**src/rtl/alu_console.sv**
```systemverilog
// Front-panel controller for a Basys3 ALU: debounced buttons load operands, step the
// opcode and launch one ALU operation, with the selected register shown on the LEDs.
module alu_console #(
   parameter int WIDTH           = 16,
   parameter int OP_WIDTH        = 4,
   parameter int DEBOUNCE_CYCLES = 1000000,
   parameter int ALU_LAT         = 1,
   parameter int CHAIN_EN        = 0
) (
   input  logic                clk,
   input  logic                reset,
   input  logic [WIDTH-1:0]    sw,
   input  logic                btnu,
   input  logic                btnl,
   input  logic                btnd,
   input  logic                btnr,
   output logic [WIDTH-1:0]    led,
   output logic [2:0]          flag_led,
   output logic                busy,
   output logic [WIDTH-1:0]    alu_a,
   output logic [WIDTH-1:0]    alu_b,
   output logic [OP_WIDTH-1:0] alu_op,
   output logic                alu_enable,
   input  logic [WIDTH-1:0]    alu_result,
   input  logic                alu_zero,
   input  logic                alu_carry,
   input  logic                alu_overflow
);

   localparam int DB_W  = $clog2(DEBOUNCE_CYCLES + 1);
   localparam int LAT_W = $clog2(ALU_LAT + 1);

   typedef enum logic [1:0] {S_IDLE, S_EXEC, S_WAIT, S_CAPTURE} state_t;
   typedef enum logic [1:0] {V_A, V_B, V_OP, V_RES} view_t;

   // Button index: 3 = execute, 2 = load A, 1 = load B, 0 = next op (also the priority order).
   logic [3:0]      btn_raw;
   logic [3:0]      sync1_q, sync2_q, db_q, press_q;
   logic [DB_W-1:0] db_cnt_q [4];

   assign btn_raw = {btnd, btnl, btnr, btnu};

   always_ff @(posedge clk) begin
      if (reset) begin
         sync1_q <= '0;
         sync2_q <= '0;
         db_q    <= '0;
         press_q <= '0;
         for (int i = 0; i < 4; i++) db_cnt_q[i] <= '0;
      end else begin
         sync1_q <= btn_raw;
         sync2_q <= sync1_q;
         press_q <= '0;
         for (int i = 0; i < 4; i++) begin
            if (sync2_q[i] != db_q[i]) begin
               if (db_cnt_q[i] == DB_W'(DEBOUNCE_CYCLES - 1)) begin
                  db_q[i]     <= sync2_q[i];
                  db_cnt_q[i] <= '0;
                  press_q[i]  <= sync2_q[i];
               end else begin
                  db_cnt_q[i] <= db_cnt_q[i] + 1'b1;
               end
            end else begin
               db_cnt_q[i] <= '0;
            end
         end
      end
   end

   state_t              state_q, state_d;
   view_t               view_q, view_d;
   logic [LAT_W-1:0]    wcnt_q, wcnt_d;
   logic [WIDTH-1:0]    a_q, a_d, b_q, b_d, res_q, res_d;
   logic [OP_WIDTH-1:0] op_q, op_d;
   logic [2:0]          flags_q, flags_d;

   // ALU handshake: alu_enable is a one-cycle strobe in EXEC with operands held steady;
   // alu_result and flags are taken unconditionally ALU_LAT cycles later in CAPTURE.
   always_comb begin
      state_d = state_q;
      view_d  = view_q;
      wcnt_d  = wcnt_q;
      a_d     = a_q;
      b_d     = b_q;
      op_d    = op_q;
      res_d   = res_q;
      flags_d = flags_q;
      case (state_q)
         S_IDLE: begin
            if (press_q[3]) begin
               state_d = S_EXEC;
            end else if (press_q[2]) begin
               a_d    = sw;
               view_d = V_A;
            end else if (press_q[1]) begin
               b_d    = sw;
               view_d = V_B;
            end else if (press_q[0]) begin
               op_d   = op_q + 1'b1;
               view_d = V_OP;
            end
         end
         S_EXEC: begin
            wcnt_d  = LAT_W'(1);
            state_d = (ALU_LAT == 1) ? S_CAPTURE : S_WAIT;
         end
         S_WAIT: begin
            if (wcnt_q == LAT_W'(ALU_LAT - 1)) state_d = S_CAPTURE;
            else wcnt_d = wcnt_q + 1'b1;
         end
         S_CAPTURE: begin
            res_d   = alu_result;
            flags_d = {alu_overflow, alu_carry, alu_zero};
            view_d  = V_RES;
            if (CHAIN_EN != 0) a_d = alu_result;
            state_d = S_IDLE;
         end
         default: state_d = S_IDLE;
      endcase
   end

   always_ff @(posedge clk) begin
      if (reset) begin
         state_q <= S_IDLE;
         view_q  <= V_RES;
         wcnt_q  <= '0;
         a_q     <= '0;
         b_q     <= '0;
         op_q    <= '0;
         res_q   <= '0;
         flags_q <= '0;
      end else begin
         state_q <= state_d;
         view_q  <= view_d;
         wcnt_q  <= wcnt_d;
         a_q     <= a_d;
         b_q     <= b_d;
         op_q    <= op_d;
         res_q   <= res_d;
         flags_q <= flags_d;
      end
   end

   assign busy       = (state_q != S_IDLE);
   assign alu_enable = (state_q == S_EXEC);
   assign alu_a      = a_q;
   assign alu_b      = b_q;
   assign alu_op     = op_q;
   assign flag_led   = flags_q;

   always_comb begin
      led = res_q;
      case (view_q)
         V_A:     led = a_q;
         V_B:     led = b_q;
         V_OP:    led = WIDTH'(op_q);
         default: led = res_q;
      endcase
   end

endmodule
```
**config.mk**
```make
export PLATFORM = asap7
export DESIGN_NAME = alu_console
export DESIGN_NICKNAME = d
export VERILOG_FILES = /design/src/rtl/alu_console.sv
export SDC_FILE = /design/constraint.sdc
export NUM_CORES = 1
export LEC_CHECK = 0
export BUFFER_PORTS_ARGS = -buffer_cell BUFx4_ASAP7_75t_R
export CAP_MARGIN = 20
export CORE_ASPECT_RATIO = 2
export CORE_UTILIZATION = 31
export CORNER = TC
export DETAILED_ROUTE_END_ITERATION = 8
export PLACE_DENSITY = 0.57
export SYNTH_ARGS = -nofsm -noshare
export SYNTH_HDL_FRONTEND = slang
export SYNTH_SLANG_ARGS = --single-unit
export TNS_END_PERCENT = 20
```
**constraint.sdc**
```tcl
# times in ps, capacitances in fF
create_clock -name clk -period 750 [get_ports clk]
set_clock_uncertainty 5 [all_clocks]
set_input_delay 75 -clock clk [delete_from_list [all_inputs] [get_ports clk]]
set_output_delay 75 -clock clk [all_outputs]
set_load 5 [all_outputs]
```
**asap7_excerpts/config.mk**
```make
# From asap7/config.mk (excerpt)
# A value set with ?= is a default, which the design's own settings replace.
export DONT_USE_CELLS          = *x1p*_ASAP7* *xp*_ASAP7*
export DONT_USE_CELLS          += SDF* ICG*
export PLACE_DENSITY ?= 0.60
export MIN_ROUTING_LAYER       ?= M2
export MIN_CLK_ROUTING_LAYER   ?= M4
export MAX_ROUTING_LAYER       ?= M7
```
**asap7_excerpts/tech.lef**
```lef
# From asap7/lef/asap7_tech_1x_201209.lef (excerpt)
LAYER M1
  TYPE ROUTING ;
  DIRECTION VERTICAL ;
  PITCH 0.036 ;
  WIDTH 0.018 ;
END M1
LAYER M2
  TYPE ROUTING ;
  DIRECTION HORIZONTAL ;
  WIDTH 0.018 ;
  PITCH 0.045 0.036 ;
END M2
LAYER M3
  TYPE ROUTING ;
  DIRECTION VERTICAL ;
  PITCH 0.036 ;
  WIDTH 0.018 ;
END M3
LAYER M4
  TYPE ROUTING ;
  DIRECTION HORIZONTAL ;
  PITCH 0.048 ;
  WIDTH 0.024 ;
END M4
LAYER M5
  TYPE ROUTING ;
  DIRECTION VERTICAL ;
  PITCH 0.048 ;
  WIDTH 0.024 ;
END M5
LAYER M6
  TYPE ROUTING ;
  DIRECTION HORIZONTAL ;
  PITCH 0.064 ;
  WIDTH 0.032 ;
END M6
LAYER M7
  TYPE ROUTING ;
  DIRECTION VERTICAL ;
  PITCH 0.064 ;
  WIDTH 0.032 ;
  TYPE ROUTING ;
  DIRECTION VERTICAL ;
END M7
# From asap7/lef/asap7sc7p5t_28_R_1x_220121a.lef (excerpt)
SITE asap7sc7p5t
  CLASS CORE ;
  SIZE 0.054 BY 0.270 ;
END asap7sc7p5t
```
**asap7_excerpts/setRC.tcl**
```tcl
# From asap7/setRC.tcl (excerpt)
# Resistance in kohm and capacitance in fF, per um of wire. Final timing uses extracted values instead.
set_layer_rc -layer M2 -resistance 4.62311E-02 -capacitance 1.84542E-01
set_layer_rc -layer M3 -resistance 3.63251E-02 -capacitance 1.53955E-01
set_layer_rc -layer M4 -resistance 2.03083E-02 -capacitance 1.89434E-01
set_layer_rc -layer M5 -resistance 1.93005E-02 -capacitance 1.71593E-01
set_layer_rc -layer M6 -resistance 1.18619E-02 -capacitance 1.76146E-01
set_layer_rc -layer M7 -resistance 1.25311E-02 -capacitance 1.47030E-01
set_wire_rc -signal -resistance 3.23151E-02 -capacitance 1.73323E-01
set_wire_rc -clock -resistance 5.13971E-02 -capacitance 1.44549E-01
```
**asap7_excerpts/cells.lib**
```liberty
/* Excerpt of the cell library that the flow read, with its values unchanged. It holds, for a
   selection of cell families, the type with the most instances after synthesis of the first run.
   Some cells of the worst setup path after synthesis of the first run are included. Delay tables
   are given for some arcs of that path. Of an arc's conditions, only those that set its delay on
   the path are kept. The other tables are samples, cut to their first index points. All files have
   the units and conditions of the first. Everything else is left out. */
/* asap7/lib/NLDM/asap7sc7p5t_INVBUF_RVT_TT_nldm_220122.lib.gz */
library (asap7sc7p5t_INVBUF_RVT_TT_nldm_211120) {
  delay_model : table_lookup;
  capacitive_load_unit (1,ff);
  leakage_power_unit : "1pW";
  time_unit : "1ps";
  voltage_unit : "1V";
  nom_temperature : 25;
  nom_voltage : 0.7;
  operating_conditions (PVT_0P7V_25C) {
    process : 1;
    temperature : 25;
    voltage : 0.7;
  }
  cell (INVx1_ASAP7_75t_R) {
    area : 0.04374;
    leakage_power () {
      value : 51.1588;
    }
    pin (Y) {
      direction : output;
      function : "!A";
    }
    pin (A) {
      direction : input;
      capacitance : 0.619928;
      rise_capacitance : 0.619928;
      fall_capacitance : 0.619647;
    }
  }
}
/* asap7/lib/NLDM/asap7sc7p5t_OA_RVT_TT_nldm_211120.lib.gz */
library (asap7sc7p5t_OA_RVT_TT_nldm_211120) {
  cell (OA211x2_ASAP7_75t_R) {
    area : 0.11664;
    leakage_power () {
      value : 158.446;
    }
    pin (Y) {
      direction : output;
      function : "(A1 * B * C) + (A2 * B * C)";
    }
    pin (A1) {
      direction : input;
      capacitance : 0.488092;
      rise_capacitance : 0.483123;
      fall_capacitance : 0.488092;
    }
    pin (A2) {
      direction : input;
      capacitance : 0.516908;
      rise_capacitance : 0.516651;
      fall_capacitance : 0.516908;
    }
    pin (B) {
      direction : input;
      capacitance : 0.393812;
      rise_capacitance : 0.393812;
      fall_capacitance : 0.387549;
    }
    pin (C) {
      direction : input;
      capacitance : 0.404454;
      rise_capacitance : 0.404454;
      fall_capacitance : 0.395856;
    }
  }
}
/* asap7/lib/NLDM/asap7sc7p5t_SEQ_RVT_TT_nldm_220123.lib */
library (asap7sc7p5t_SEQ_RVT_TT_nldm_220123) {
  power_lut_template (passive_power_template_7x1) {
    variable_1 : input_transition_time;
  }
  cell (DFFHQNx1_ASAP7_75t_R) {
    area : 0.2916;
    leakage_power () {
      value : 229.737;
    }
    pin (QN) {
      direction : output;
      function : "IQN";
    }
    pin (CLK) {
      direction : input;
      capacitance : 0.474736;
      rise_capacitance : 0.474467;
      fall_capacitance : 0.474736;
      internal_power () {
        when : "(!D * !QN)";
        fall_power (passive_power_template_7x1) {
          index_1 ("5, 10, 20");
          values ( \
            "0.573837, 0.570405, 0.564506" \
          );
        }
      }
    }
    pin (D) {
      direction : input;
      capacitance : 0.558822;
      rise_capacitance : 0.558822;
      fall_capacitance : 0.555706;
    }
    ff (IQN,IQNN) {
      clocked_on : "CLK";
      next_state : "!D";
    }
  }
}
/* asap7/lib/NLDM/asap7sc7p5t_SIMPLE_RVT_TT_nldm_211120.lib.gz */
library (asap7sc7p5t_SIMPLE_RVT_TT_nldm_211120) {
  lu_table_template (delay_template_7x7_x1) {
    variable_1 : input_net_transition;
    variable_2 : total_output_net_capacitance;
  }
  power_lut_template (power_template_7x7_x1) {
    variable_1 : input_transition_time;
    variable_2 : total_output_net_capacitance;
  }
  cell (AND3x1_ASAP7_75t_R) {
    area : 0.08748;
    leakage_power () {
      value : 100.76;
    }
    pin (Y) {
      direction : output;
      function : "(A * B * C)";
    }
    pin (A) {
      direction : input;
      capacitance : 0.589755;
      rise_capacitance : 0.589102;
      fall_capacitance : 0.589755;
    }
    pin (B) {
      direction : input;
      capacitance : 0.553015;
      rise_capacitance : 0.553015;
      fall_capacitance : 0.541101;
    }
    pin (C) {
      direction : input;
      capacitance : 0.55229;
      rise_capacitance : 0.55229;
      fall_capacitance : 0.539277;
    }
  }
  cell (NAND2x1_ASAP7_75t_R) {
    area : 0.08748;
    leakage_power () {
      value : 91.2355;
    }
    pin (Y) {
      direction : output;
      function : "(!A) + (!B)";
      internal_power () {
        related_pin : "B";
        rise_power (power_template_7x7_x1) {
          index_1 ("5, 10");
          index_2 ("0.72, 1.44, 2.88");
          values ( \
            "0.193895, 0.201608, 0.207855", \
            "0.186267, 0.19231, 0.1993" \
          );
        }
      }
    }
    pin (A) {
      direction : input;
      capacitance : 0.990183;
      rise_capacitance : 0.990183;
      fall_capacitance : 0.953971;
    }
    pin (B) {
      direction : input;
      capacitance : 0.990331;
      rise_capacitance : 0.988843;
      fall_capacitance : 0.990331;
    }
  }
  cell (OR5x1_ASAP7_75t_R) {
    area : 0.11664;
    pin (Y) {
      direction : output;
      function : "(A) + (B) + (C) + (D) + (E)";
      timing () {
        related_pin : "E";
        timing_sense : positive_unate;
        timing_type : combinational;
        cell_fall (delay_template_7x7_x1) {
          index_1 ("5, 10, 20, 40, 80, 160, 320");
          index_2 ("0.72, 1.44, 2.88, 5.76, 11.52, 23.04, 46.08");
          values ( \
            "45.4282, 49.9858, 57.2298, 69.0952, 89.6148, 127.793, 202.651", \
            "46.5301, 51.051, 58.3369, 70.1981, 90.7104, 128.885, 203.747", \
            "48.4148, 52.9409, 60.2208, 72.0801, 92.6114, 130.787, 205.631", \
            "51.6454, 56.1852, 63.4548, 75.3126, 95.836, 134.026, 208.878", \
            "56.4926, 61.1164, 68.4875, 80.4544, 101.062, 139.182, 214.048", \
            "62.7173, 67.5539, 75.1443, 87.3886, 108.389, 146.953, 221.826", \
            "71.0968, 76.2651, 84.3625, 97.1768, 118.579, 157.382, 232.573" \
          );
        }
      }
    }
    pin (A) {
      direction : input;
      capacitance : 0.516661;
      rise_capacitance : 0.516661;
      fall_capacitance : 0.515297;
    }
    pin (B) {
      direction : input;
      capacitance : 0.469667;
      rise_capacitance : 0.458156;
      fall_capacitance : 0.469667;
    }
    pin (C) {
      direction : input;
      capacitance : 0.468006;
      rise_capacitance : 0.456165;
      fall_capacitance : 0.468006;
    }
    pin (D) {
      direction : input;
      capacitance : 0.468636;
      rise_capacitance : 0.457041;
      fall_capacitance : 0.468636;
    }
    pin (E) {
      direction : input;
      capacitance : 0.505944;
      rise_capacitance : 0.493509;
      fall_capacitance : 0.505944;
    }
  }
  cell (XOR2x2_ASAP7_75t_R) {
    area : 0.16038;
    pin (Y) {
      direction : output;
      function : "(A * !B) + (!A * B)";
      timing () {
        related_pin : "B";
        timing_sense : negative_unate;
        timing_type : combinational;
        when : "A";
        cell_rise (delay_template_7x7_x1) {
          index_1 ("5, 10, 20, 40, 80, 160, 320");
          index_2 ("1.44, 2.88, 5.76, 11.52, 23.04, 46.08, 92.16");
          values ( \
            "32.5345, 36.3248, 42.84, 54.7157, 77.7193, 123.356, 214.509", \
            "34.2749, 38.0655, 44.5554, 56.4433, 79.4343, 125.095, 216.234", \
            "37.7394, 41.5295, 48.0387, 59.902, 82.9035, 128.555, 219.702", \
            "43.6157, 47.4716, 53.9766, 65.8144, 88.7999, 134.452, 225.6", \
            "52.0016, 55.7896, 62.2897, 74.1808, 97.1982, 142.854, 233.986", \
            "63.9462, 67.7605, 74.2719, 86.1931, 109.219, 154.952, 246.014", \
            "81.2097, 85.0174, 91.5746, 103.507, 126.559, 172.199, 263.328" \
          );
        }
      }
    }
    pin (A) {
      direction : input;
      capacitance : 0.920837;
      rise_capacitance : 0.839147;
      fall_capacitance : 0.920837;
    }
    pin (B) {
      direction : input;
      capacitance : 0.972031;
      rise_capacitance : 0.972031;
      fall_capacitance : 0.964337;
    }
  }
}
```
# Word-level counts from Yosys, hierarchy flattened
# Memories as Yosys holds them, arrays and structs flattened.
# Cells that the tools add are included.
# op_classes
eq_ne	17
n_bitwise	23
n_mux	69
n_reduce_logical	18
n_addsub	6
# op_table
operator	count
20-bit 2-to-1 mux	12
20-bit by 1-bit adder with 20-bit output, second input constant	4
20-bit equality test, second input constant	4
16-bit case mux with 3 select lines	1
1-bit 2-to-1 mux	47
2-bit 2-to-1 mux	6
1-bit OR	12
3-bit OR reduction	4
1-bit NOT	11
2-bit AND reduction	5
2-bit case mux with 4 select lines	1
2-bit equality test, second input constant	3
2-bit != test, second input constant	3
3-bit AND reduction	2
2-bit nonzero test	3
5-bit AND reduction	1
4-bit by 1-bit adder with 4-bit output, second input constant	1
2-bit by 1-bit equality test with 1-bit output, second input constant	2
2-bit zero test	2
1-bit != test	4
4-bit != test, second input constant	1
2-bit case mux with 2 select lines	1
4-bit AND reduction	1
1-bit case mux with 2 select lines	1
1-bit adder, second input constant	1
# word_totals
ram_bits	80
word_cells	152
memories	1
output_inout_bits	57
regBits	76
# mem_list
name	depth	word_bits	read_ports	rd_ports_with_merged_regs	wr	line_no	rtl
db_cnt_q	4	20	4	0	4	39	logic [DB_W-1:0] db_cnt_q [4];

# Longest topological paths before layout
# Gate-level depths: netlist of the first run.
# depth
ltp_word	8
ltp_mapped	7
depth_no_buf	5

# Least setup slack after synthesis of the first run
# Ideal clock, no wire load.
# synth_timing
kind	reg2reg
start	mem db_cnt_q[1][0] (netlist name)
end	mem db_cnt_q[1][17] (netlist name)
path_buffers	1
path_stages_with_launch	7
t_required_ps	730.1
arrival_ps	301.8
period_less_slack_ps	321.7
slack_ps	428.3
cell_sequence	DFFHQNx1 > OR5x1 > BUFx3 > OR4x1 > OR5x1 > XOR2x2 > AND2x4
# synth_lines
element	line_no
start: declaration	39

# Worst setup path after layout of the first run
# layout_timing
start	reg view_q[1]
end	out led[1]
# layout_via
elab_chain_cells	2
elab_cells_between_ends	4
classes_between	2 x eq/ne; 1 x mux; 1 x reduce/logical
# layout_rtl
element	line_no	rtl
start: declaration	71	view_t view_q, view_d;
start signal: assignment	134	view_q <= view_d;
2-bit equality test, or another cell as far along	153	case (view_q)
16-bit case mux with 3 select lines *	153	
end: declaration	17	output logic [WIDTH-1:0] led,
# Every way passes the cells marked *; elsewhere a longest branch is shown, timed or not.

# Cells and area after synthesis of the first run, for the excerpt's cell types
# synth_cell_usage
lib_cell	count	area_um2
DFFHQNx1	156	45.490
NAND2x1	105	9.185
INVx1	73	3.193
AND3x1	70	6.124
OA211x2	63	7.348
XOR2x2	15	2.406
OR5x1	15	1.750
other types (19)	262	24.757
total	759	100.252

# Worst setup path after synthesis of the first run, arc by arc
# Ideal clock, no wire load.
# synth_launch
kind	reg2reg
launch_clk_at_ps	0.0
# synth_arcs
lib_cell	arc	edge_in_out	input_slew_ps	load_fF	cell_delay_ps
DFFHQNx1	CLK -> QN	rise -> fall	0.0	3.59	60.3
OR5x1	A -> Y	fall -> fall	39.5	0.63	44.4
BUFx3	A -> Y	fall -> fall	15.6	5.93	26.5
OR4x1	B -> Y	fall -> fall	17.9	4.23	52.9
OR5x1	E -> Y	fall -> fall	37.4	2.46	60.9
XOR2x2	B -> Y	fall -> rise	28.8	0.99	39.1
AND2x4	B -> Y	rise -> rise	11.0	0.56	17.6
# synth_capture
arrival_ps	301.8
t_required_ps	730.1
slack_ps	428.3

==> results.py, run 1 <==
metrics = {
    "status": {
        "outcome": "finished clean",
    },
    "layout": {
        "synthToLayoutAreaGrowth_pct": 19.6,
        "final_common_cell": "DFFHQNx1",
        "multi_input_area_um2": 48.7,
        "finalCoreUtilization": 0.376,
        "seq_area_um2": 45.5,
        "nets": 878,
        "final_cell_mix": "DFFHQNx1, NAND2x1, BUFx4, INVx1, AND3x1",
        "drive_gt1_frac": 0.347,
        "stdcell_area_um2": 120,
        "diodes": 0,
        "fill_cells": 1564,
    },
    "clock_network": {
        "cts_tree": "built",
        "cts_resized": 0,
        "cts-buffers-inserted": 17,
        "clkTransAtPathRegs_ps": 12,
        "h-tree-depth": 4,
        "clk_latency_ps": 79,
        "post-cts-setup-buffer-count": 0,
        "cts.hold.buffers_added": 0,
        "cts-root-buf": "BUFx8",
        "cts_sinks": 156,
        "clockBufferDepth": 2,
    },
    "timing": {
        "drv_slew": 0,
        "worstMarginPinSlew_ps": 198,
        "max_slew_margin": 0.380,
        "tns_ps": 0,
        "fmax_mhz": 1900,
        "period_needed_ps": 527,
        "hold_ws_ps": 17.1,
        "finalHoldViolCount": 0,
        "rsz0062_at_grt": "false",
        "min_period_over_period": 0.703,
        "final-setup-viol-count": 0,
    },
    "synth": {
        "synth_seq_area_share": 0.454,
        "syn_inst": 759,
        "synth_seq_cells": 156,
        "synthDistinctLibCells": 26,
        "synth_fp_nets": 800,
        "synth_top_area_frac": 0.454,
        "synthArstFlopShare": 0,
        "synth_largest_area_cell": "DFFHQNx1",
        "synth.top_cells.by_area": "DFFHQNx1, NAND2x1, OA211x2, AND3x1, OR2x2",
        "synth_top_flop_cell": "DFFHQNx1",
        "avgSynthCellArea_um2": 0.132,
        "yosysWarnings": 1,
        "syn_area_um2": 100,
    },
    "setup_path": {
        "crit_arrival_ps": 447,
        "cp-start-kind": "flop",
        "cp_top_family": "buffers and inverters",
        "crit_fanout": 23,
        "crit_required_ps": 670,
        "worst-path-buf-inv": 2,
        "end_kind": "primary output",
        "crit_path_max_incr_delay_ps": 126,
        "cp_cell_sequence": "INVx1, OA211x2, AO21x1, BUFx4",
        "crit_slowest_cell": "DFFHQNx1",
        "crit_type": "reg2out",
    },
    "floorplanning": {
        "initial_core_util": 0.315,
        "die_w_um": 14.7,
        "die_area_um2": 404,
        "die_h_um": 27.4,
        "design.portCount": 98,
        "coreArea_um2": 319,
        "row_count": 93,
    },
    "global_route": {
        "track_usage": 0.0636,
        "grt_first_pass_wirelength_um": 3250,
        "grt_max_degree": 71,
        "grt-ovfl-total": 0,
        "grt_pass1_vias": 6301,
    },
    "pwr": {
        "power_density_mw_per_mm2": 4700,
        "leakage_nw": 122,
        "ir_drop_uv": 1800,
        "p_total_mw": 0.563,
    },
    "detailed_routing": {
        "wl_um": 2080,
        "firstDrtPassIters": 4,
        "dr_total_vias": 6601,
        "drt_iter0_drc": 185,
        "wl_m2_um": 766,
        "drc": 0,
        "wl_m3_um": 1130,
        "viasPerCell": 6.39,
        "wl_per_cell_um": 2.01,
        "wl_m4_um": 132,
        "ant_nets": 0,
    },
    "placement": {
        "dp_hpwl_um": 1570,
        "dpl_cell_area_um2": 113,
        "portBuffers": 97,
        "place_congestion": 0.569,
    },
    "min_path": {
        "min_path_type": "in2reg",
    },
    "flow_run": {
        "maxCapViolations": 0,
    },
}
[per-layer routing]
| layer | GRT usage | vias to the layer above | share of wire |
|---|---|---|---|
| M1 | - | 2747 | - |
| M2 | 0.126 | 3598 | 0.37 |
| M3 | 0.141 | 215 | 0.54 |
| M4 | 0.0184 | 41 | 0.064 |
| M5 | 0.0225 | 0 | 0.026 |
| M6 | 0 | 0 | 0 |
| M7 | 0 | - | 0 |
[Yosys cell counts, types with 14 or more instances]
master,instances
BUFx2,37
XOR2x2,15
OR5x1,15
NAND2x1,105
INVx1,73
OAI21x1,14
OR2x2,41
AND3x1,70
DFFHQNx1,156
AO21x1,23
OA211x2,63
OR4x1,25
OR3x1,34
AND2x2,37
[worst paths after layout]
| path | startpoint | to | slack, ps | depth (start not counted) |
|---|---|---|---|---|
| setup / recovery | view_q[1] | led[1] | 223 | 4 |
| hold / removal | reset | sync2_q[2] | 17 | 2 |
| setup reg to reg | db_cnt_q[2][0] | db_cnt_q[2][16] | 386 | 5 |
| hold reg to reg | sync1_q[1] | sync2_q[1] | 42 | 1 |
[metrics by stage]
step	cells	worst slack (ps)
floorplan	759	428
global placement	1004	316
detailed placement	1004	308
CTS	1033	224
global route	1033	207
finish	1033	223
[cell type report]
type | count | share of cell area
Multi-Input combinational cell | 491 | 0.406
Sequential cell | 156 | 0.379
Tap cell | 186 | 0.0452
Clock buffer | 26 | 0.0571
Timing Repair Buffer | 98 | 0.0833
Inverter | 73 | 0.0268
Clock inverter | 3 | 0.00207
[logic make-up (layout without fill, tap and decap cells)]
kind of cell	Yosys count	count (layout)	synth area share
simple gates	353	353	0.320
flops	156	156	0.454
compound gates	116	116	0.131
buf+inv	112	200	0.0605
xor+xnor	21	21	0.0337
fa+ha+maj	1	1	0.00131
[registers in the layout (all words and copies together), names as in the netlist]
signal,flops
alu_b,16
wcnt_q,1
alu_a,16
sync2_q,4
state_q,2
db_q,4
alu_op,4
db_cnt_q,80
sync1_q,4
press_q,4
view_q,2
flag_led,3
res_q,16
[report_power, final]
part | leakage (nW) | total, mW | switching [mW] | internal (mW)
Sequential | 34.2 | 0.252 | 0.00148 | 0.250
Combinational | 77.1 | 0.0160 | 0.00723 | 0.00873
Clock | 10.9 | 0.295 | 0.104 | 0.192
Total | 122 | 0.563 | 0.112 | 0.451
[worst register-to-register path, stage delays in order (launching register included)]
cell,delay [ps]
DFFHQNx1,67
OR5x1,65
OR2x2,37
OR3x1,41
AND3x1,67
OA211x2,75
(Power assumes the default switching activity.)
==> inputs of run 2 (changes only) <==
--- a/config.mk
+++ b/config.mk
@@ -11,7 +11,7 @@
 export CORE_UTILIZATION = 31
 export CORNER = TC
 export DETAILED_ROUTE_END_ITERATION = 8
-export PLACE_DENSITY = 0.57
+export PLACE_DENSITY = 0.59
 export SYNTH_ARGS = -nofsm -noshare
 export SYNTH_HDL_FRONTEND = slang
 export SYNTH_SLANG_ARGS = --single-unit
==> constraint.sdc (replaced) <==
# times in ps, capacitances in fF
create_clock -name clk -period 440 [get_ports clk]
set_clock_uncertainty 5 [all_clocks]
set_input_delay 44 -clock clk [delete_from_list [all_inputs] [get_ports clk]]
set_output_delay 44 -clock clk [all_outputs]
set_load 5 [all_outputs]
==> results.py, run 2 (same netlist as run 1, synthesis figures left out) <==
metrics = {
    "status": {
        "outcome": "finished clean",
    },
    "layout": {
        "finalCoreUtilization": 0.393,
        "diodes": 0,
        "final_common_cell": "DFFHQNx1",
        "stdcell_area_um2": 125,
        "multi_input_area_um2": 48.7,
        "largest_reg_flops": 80,
        "final_cell_mix": "DFFHQNx1, NAND2x1, BUFx4, INVx1, AND3x1",
        "regMostFlops": "db_cnt_q",
        "synthToLayoutAreaGrowth_pct": 24.9,
        "drive_gt1_frac": 0.385,
        "seq_area_um2": 45.5,
        "fill_cells": 1559,
        "nets": 927,
    },
    "timing": {
        "worstMarginPinSlew_ps": 188,
        "rsz0062_at_grt": "false",
        "period_needed_ps": 394,
        "hold_ws_ps": 9.75,
        "fmax_mhz": 2540,
        "final-setup-viol-count": 0,
        "max_slew_margin": 0.412,
        "min_period_over_period": 0.895,
        "finalHoldViolCount": 0,
        "tns_ps": 0,
        "drv_slew": 0,
    },
    "pwr": {
        "ir_drop_uv": 3250,
        "leakage_nw": 129,
        "power_density_mw_per_mm2": 8540,
    },
    "clock_network": {
        "cts-buffers-inserted": 17,
        "post-cts-setup-buffer-count": 0,
        "clockBufferDepth": 2,
        "cts_resized": 0,
        "cts_sinks": 156,
        "clkTransAtPathRegs_ps": 13,
        "cts-root-buf": "BUFx8",
        "cts_tree": "built",
        "clk_latency_ps": 79,
        "h-tree-depth": 4,
    },
    "global_route": {
        "grt_first_pass_wirelength_um": 3340,
        "grt_pass1_vias": 6727,
        "track_usage": 0.0652,
        "grt_max_degree": 41,
        "grt-ovfl-total": 0,
    },
    "detailed_routing": {
        "firstDrtPassIters": 4,
        "ant_nets": 0,
        "wl_per_cell_um": 1.95,
        "wl_m4_um": 122,
        "drt_iter0_drc": 82,
        "wl_m3_um": 1160,
        "viasPerCell": 6.30,
        "wl_um": 2120,
        "wl_m2_um": 777,
        "dr_total_vias": 6838,
        "drc": 0,
    },
    "setup_path": {
        "crit_arrival_ps": 345,
        "crit_type": "reg2out",
        "crit_fanout": 11,
        "crit_slowest_cell": "NAND2x1",
        "crit_required_ps": 391,
        "crit_path_max_incr_delay_ps": 100,
        "cp_cell_sequence": "NAND2x1, OAI22x1, BUFx4",
        "cp-start-kind": "flop",
        "end_kind": "primary output",
    },
    "floorplanning": {
        "coreArea_um2": 319,
        "die_w_um": 14.7,
        "design.portCount": 98,
        "die_area_um2": 404,
        "die_h_um": 27.4,
        "row_count": 93,
        "initial_core_util": 0.315,
    },
    "flow_run": {
        "maxCapViolations": 0,
    },
    "placement": {
        "dpl_cell_area_um2": 113,
        "dp_hpwl_um": 1550,
        "place_congestion": 0.547,
        "portBuffers": 97,
    },
    "min_path": {
        "min_path_type": "in2reg",
    },
}
==> run 2: changes by cell type in the layout (fill, tap and decap cells not counted), sizes merged <==
| cell | delta |
|---|---|
| INV | -1 |
| BUF | +53 |
==> run 2: timing repair <==
action / 4_1_cts / 5_1_grt
endpoints found under the hold margin: 43 / 4
setup endpoints to repair: 0 / 0
hold buffers: 41 / 4
==> run 2: worst max-delay path, delay by kind of cell (launching register included) <==
kind	cells	cell delay [ps]
and+or+nand+nor	1	100
AOI/OAI and AO/OA	1	29
buffers and inverters	1	40
DFF	1	91
==> run 2: power breakdown <==
part	switching (mW)	leakage [nW]	total [mW]	internal, mW
clock network	0.186	13.8	0.606	0.420
registers	0.00255	34.2	0.429	0.426
logic	0.0145	80.9	0.0346	0.0200
total	0.203	129	1.07	0.866
==> run 2: per-layer routing <==
| layer | vias up | global-route usage | part of all wire |
|---|---|---|---|
| M7 | - | 0 | 0 |
| M6 | 0 | 0 | 0 |
| M5 | 0 | 0.0238 | 0.026 |
| M4 | 39 | 0.0170 | 0.058 |
| M3 | 248 | 0.145 | 0.55 |
| M2 | 3704 | 0.129 | 0.37 |
| M1 | 2847 | - | - |
==> run 2: metrics by stage <==
stage / worst slack [ps] / power [mW] / std cells
floorplan: 118 / 0.455 / 759
CTS: 42.0 / 1.08 / 1081
global route: 28.8 / 1.09 / 1085
finish: 46.2 / 1.07 / 1085
global placement: 97.5 / 0.468 / 1008
detailed placement: 93.6 / 0.468 / 1008
==> run 2: final timing paths <==
| check | from | to | slack (ps) | depth (start not counted) |
|---|---|---|---|---|
| max | view_q[0] | led[6] | 46 | 3 |
| min | btnd | sync1_q[3] | 10 | 3 |
| max reg2reg | db_cnt_q[1][0] | db_cnt_q[1][17] | 95 | 5 |
| min reg2reg | sync1_q[1] | sync2_q[1] | 39 | 1 |
==> run 2: layout make-up <==
| class | instances | share of cell area |
|---|---|---|
| well taps | 186 | 0.0433 |
| repair buffers | 147 | 0.109 |
| flip-flops and latches | 156 | 0.363 |
| multi-input cells | 491 | 0.389 |
| inverters | 73 | 0.0256 |
| clock buffers | 30 | 0.0690 |
| clock inverters | 2 | 0.00140 |
==> inputs of run 3 (changes only) <==
--- a/config.mk
+++ b/config.mk
@@ -8,10 +8,13 @@
 export BUFFER_PORTS_ARGS = -buffer_cell BUFx4_ASAP7_75t_R
 export CAP_MARGIN = 20
 export CORE_ASPECT_RATIO = 2
+export CORE_MARGIN = 2
 export CORE_UTILIZATION = 31
 export CORNER = TC
 export DETAILED_ROUTE_END_ITERATION = 8
 export PLACE_DENSITY = 0.59
+export REMOVE_ABC_BUFFERS = 1
+export SETUP_SLACK_MARGIN = 20.0
 export SYNTH_ARGS = -nofsm -noshare
 export SYNTH_HDL_FRONTEND = slang
 export SYNTH_SLANG_ARGS = --single-unit
==> results.py, run 3 (same netlist as run 1, synthesis figures left out) <==
metrics = {
    "pwr": {
        "ir_drop_uv": 2910,
        "leakage_nw": 128,
        "p_total_mw": 1.06,
        "power_density_mw_per_mm2": 8500,
    },
    "layout": {
        "nets": 922,
        "layoutNonFillerInstCount": 1079,
        "regMostFlops": "db_cnt_q",
        "finalCoreUtilization": 0.393,
        "drive_gt1_frac": 0.381,
        "final_common_cell": "DFFHQNx1",
        "synthToLayoutAreaGrowth_pct": 24.5,
        "stdcell_area_um2": 125,
        "largest_reg_flops": 80,
        "diodes": 0,
        "fill_cells": 1495,
        "final_cell_mix": "DFFHQNx1, NAND2x1, BUFx4, INVx1, AND3x1",
    },
    "global_route": {
        "grt_max_degree": 45,
        "grt_pass1_vias": 6546,
        "grt-ovfl-total": 0,
        "grt_first_pass_wirelength_um": 3370,
        "track_usage": 0.0530,
    },
    "timing": {
        "tns_ps": 0,
        "worstMarginPinSlew_ps": 178,
        "finalHoldViolCount": 0,
        "drv_slew": 0,
        "rsz0062_at_grt": "false",
        "final-setup-viol-count": 0,
        "min_period_over_period": 0.871,
        "period_needed_ps": 383,
        "max_slew_margin": 0.443,
        "fmax_mhz": 2610,
    },
    "clock_network": {
        "cts_tree": "built",
        "h-tree-depth": 4,
        "clk_latency_ps": 81,
        "clkTransAtPathRegs_ps": 12,
        "cts_sinks": 156,
        "cts-buffers-inserted": 17,
        "clockBufferDepth": 2,
        "post-cts-setup-buffer-count": 0,
        "cts_resized": 0,
        "cts-root-buf": "BUFx8",
    },
    "detailed_routing": {
        "viasPerCell": 6.25,
        "wl_per_cell_um": 1.98,
        "ant_nets": 0,
        "wl_um": 2130,
        "drc": 0,
        "firstDrtPassIters": 4,
        "drt_iter0_drc": 123,
        "dr_total_vias": 6749,
    },
    "floorplanning": {
        "die_w_um": 16.7,
        "coreArea_um2": 317,
        "row_count": 93,
        "die_area_um2": 492,
        "initial_core_util": 0.316,
        "die_h_um": 29.4,
        "design.portCount": 98,
    },
    "setup_path": {
        "crit_arrival_ps": 334,
        "crit_type": "reg2out",
        "crit_path_max_incr_delay_ps": 87,
        "cp_top_family": "simple AND/OR/NAND/NOR gates",
        "worst-path-buf-inv": 2,
        "crit_slowest_cell": "NAND2x1",
        "crit_required_ps": 391,
        "cp_cell_sequence": "BUFx3, NAND2x1, OAI22x1, BUFx4",
        "crit_fanout": 22,
        "end_kind": "primary output",
        "cp-start-kind": "flop",
    },
    "placement": {
        "placed_cells": 1009,
        "dp_hpwl_um": 1560,
        "place_congestion": 0.542,
        "dpl_cell_area_um2": 113,
        "portBuffers": 97,
    },
    "status": {
        "outcome": "finished clean",
    },
    "min_path": {
        "min_path_type": "in2reg",
    },
    "flow_run": {
        "maxCapViolations": 0,
    },
}
==> run 3: cell count changes in the layout (fill, tap and decap cells not counted) <==
cell,previous run,this run
BUFx4f,1,3
BUFx10,4,3
INVx5,1,0
BUFx2,48,40
BUFx3,5,6
INVx6,0,1
==> run 3: path summary, 6_finish.rpt <==
kind / startpoint / end / slack (ps) / cells after the start
worst min-delay path: reset / sync2_q[2] / 2 / 3
worst min register to register: sync1_q[1] / sync2_q[1] / 41 / 1
worst max register to register: db_cnt_q[1][0] / db_cnt_q[1][17] / 91 / 5
worst max-delay path: view_q[1] / led[4] / 57 / 4
==> run 3: final cells by class <==
class	instances	area [um^2]	area share
inverters	73	3.21	0.0257
flip-flops and latches	156	45.5	0.364
repair buffers	142	13.3	0.106
clock buffers	29	8.53	0.0683
clock inverters	2	0.190	0.00152
well taps	186	5.42	0.0435
multi-input cells	491	48.7	0.390
==> run 3: stage by stage <==
stage | hold WS (ps) | setup WS, ps
finish | 2.06 | 56.8
CTS | 0.0341 | 49.2
detailed placement | 44.0 | 92.9
global placement | 43.9 | 96.1
floorplan | 33.7 | 96.2
global route | 0.533 | 35.7
==> run 3: power by group <==
group | switching (mW) | internal [mW] | total (mW)
clock network | 0.184 | 0.415 | 0.599
logic | 0.0139 | 0.0193 | 0.0333
registers | 0.00249 | 0.426 | 0.429
total | 0.200 | 0.861 | 1.06
==> run 3: what timing repair did <==
| item | 4_1_cts | 5_1_grt |
|---|---|---|
| hold endpoints to repair | 43 | 1 |
| setup endpoints to repair | 0 | 0 |
| hold buffers | 38 | 1 |
==> run 3: tightest hold or removal path, delay by kind of cell <==
kind / cells / cell delay, ps
and+or+nand+nor: 1 / 11
buffers and inverters: 2 / 41
==> run 3: metal layers <==
layer  GRT usage  wire length, um  vias to the layer above  part of all wire
M1             -                -                     2838                 -
M2         0.114              892                     3647              0.42
M3         0.108             1050                      239              0.49
M4        0.0184              152                       25             0.071
M5        0.0178               44                        0             0.021
M6             0                0                        0                 0
M7             0                0                        -                 0
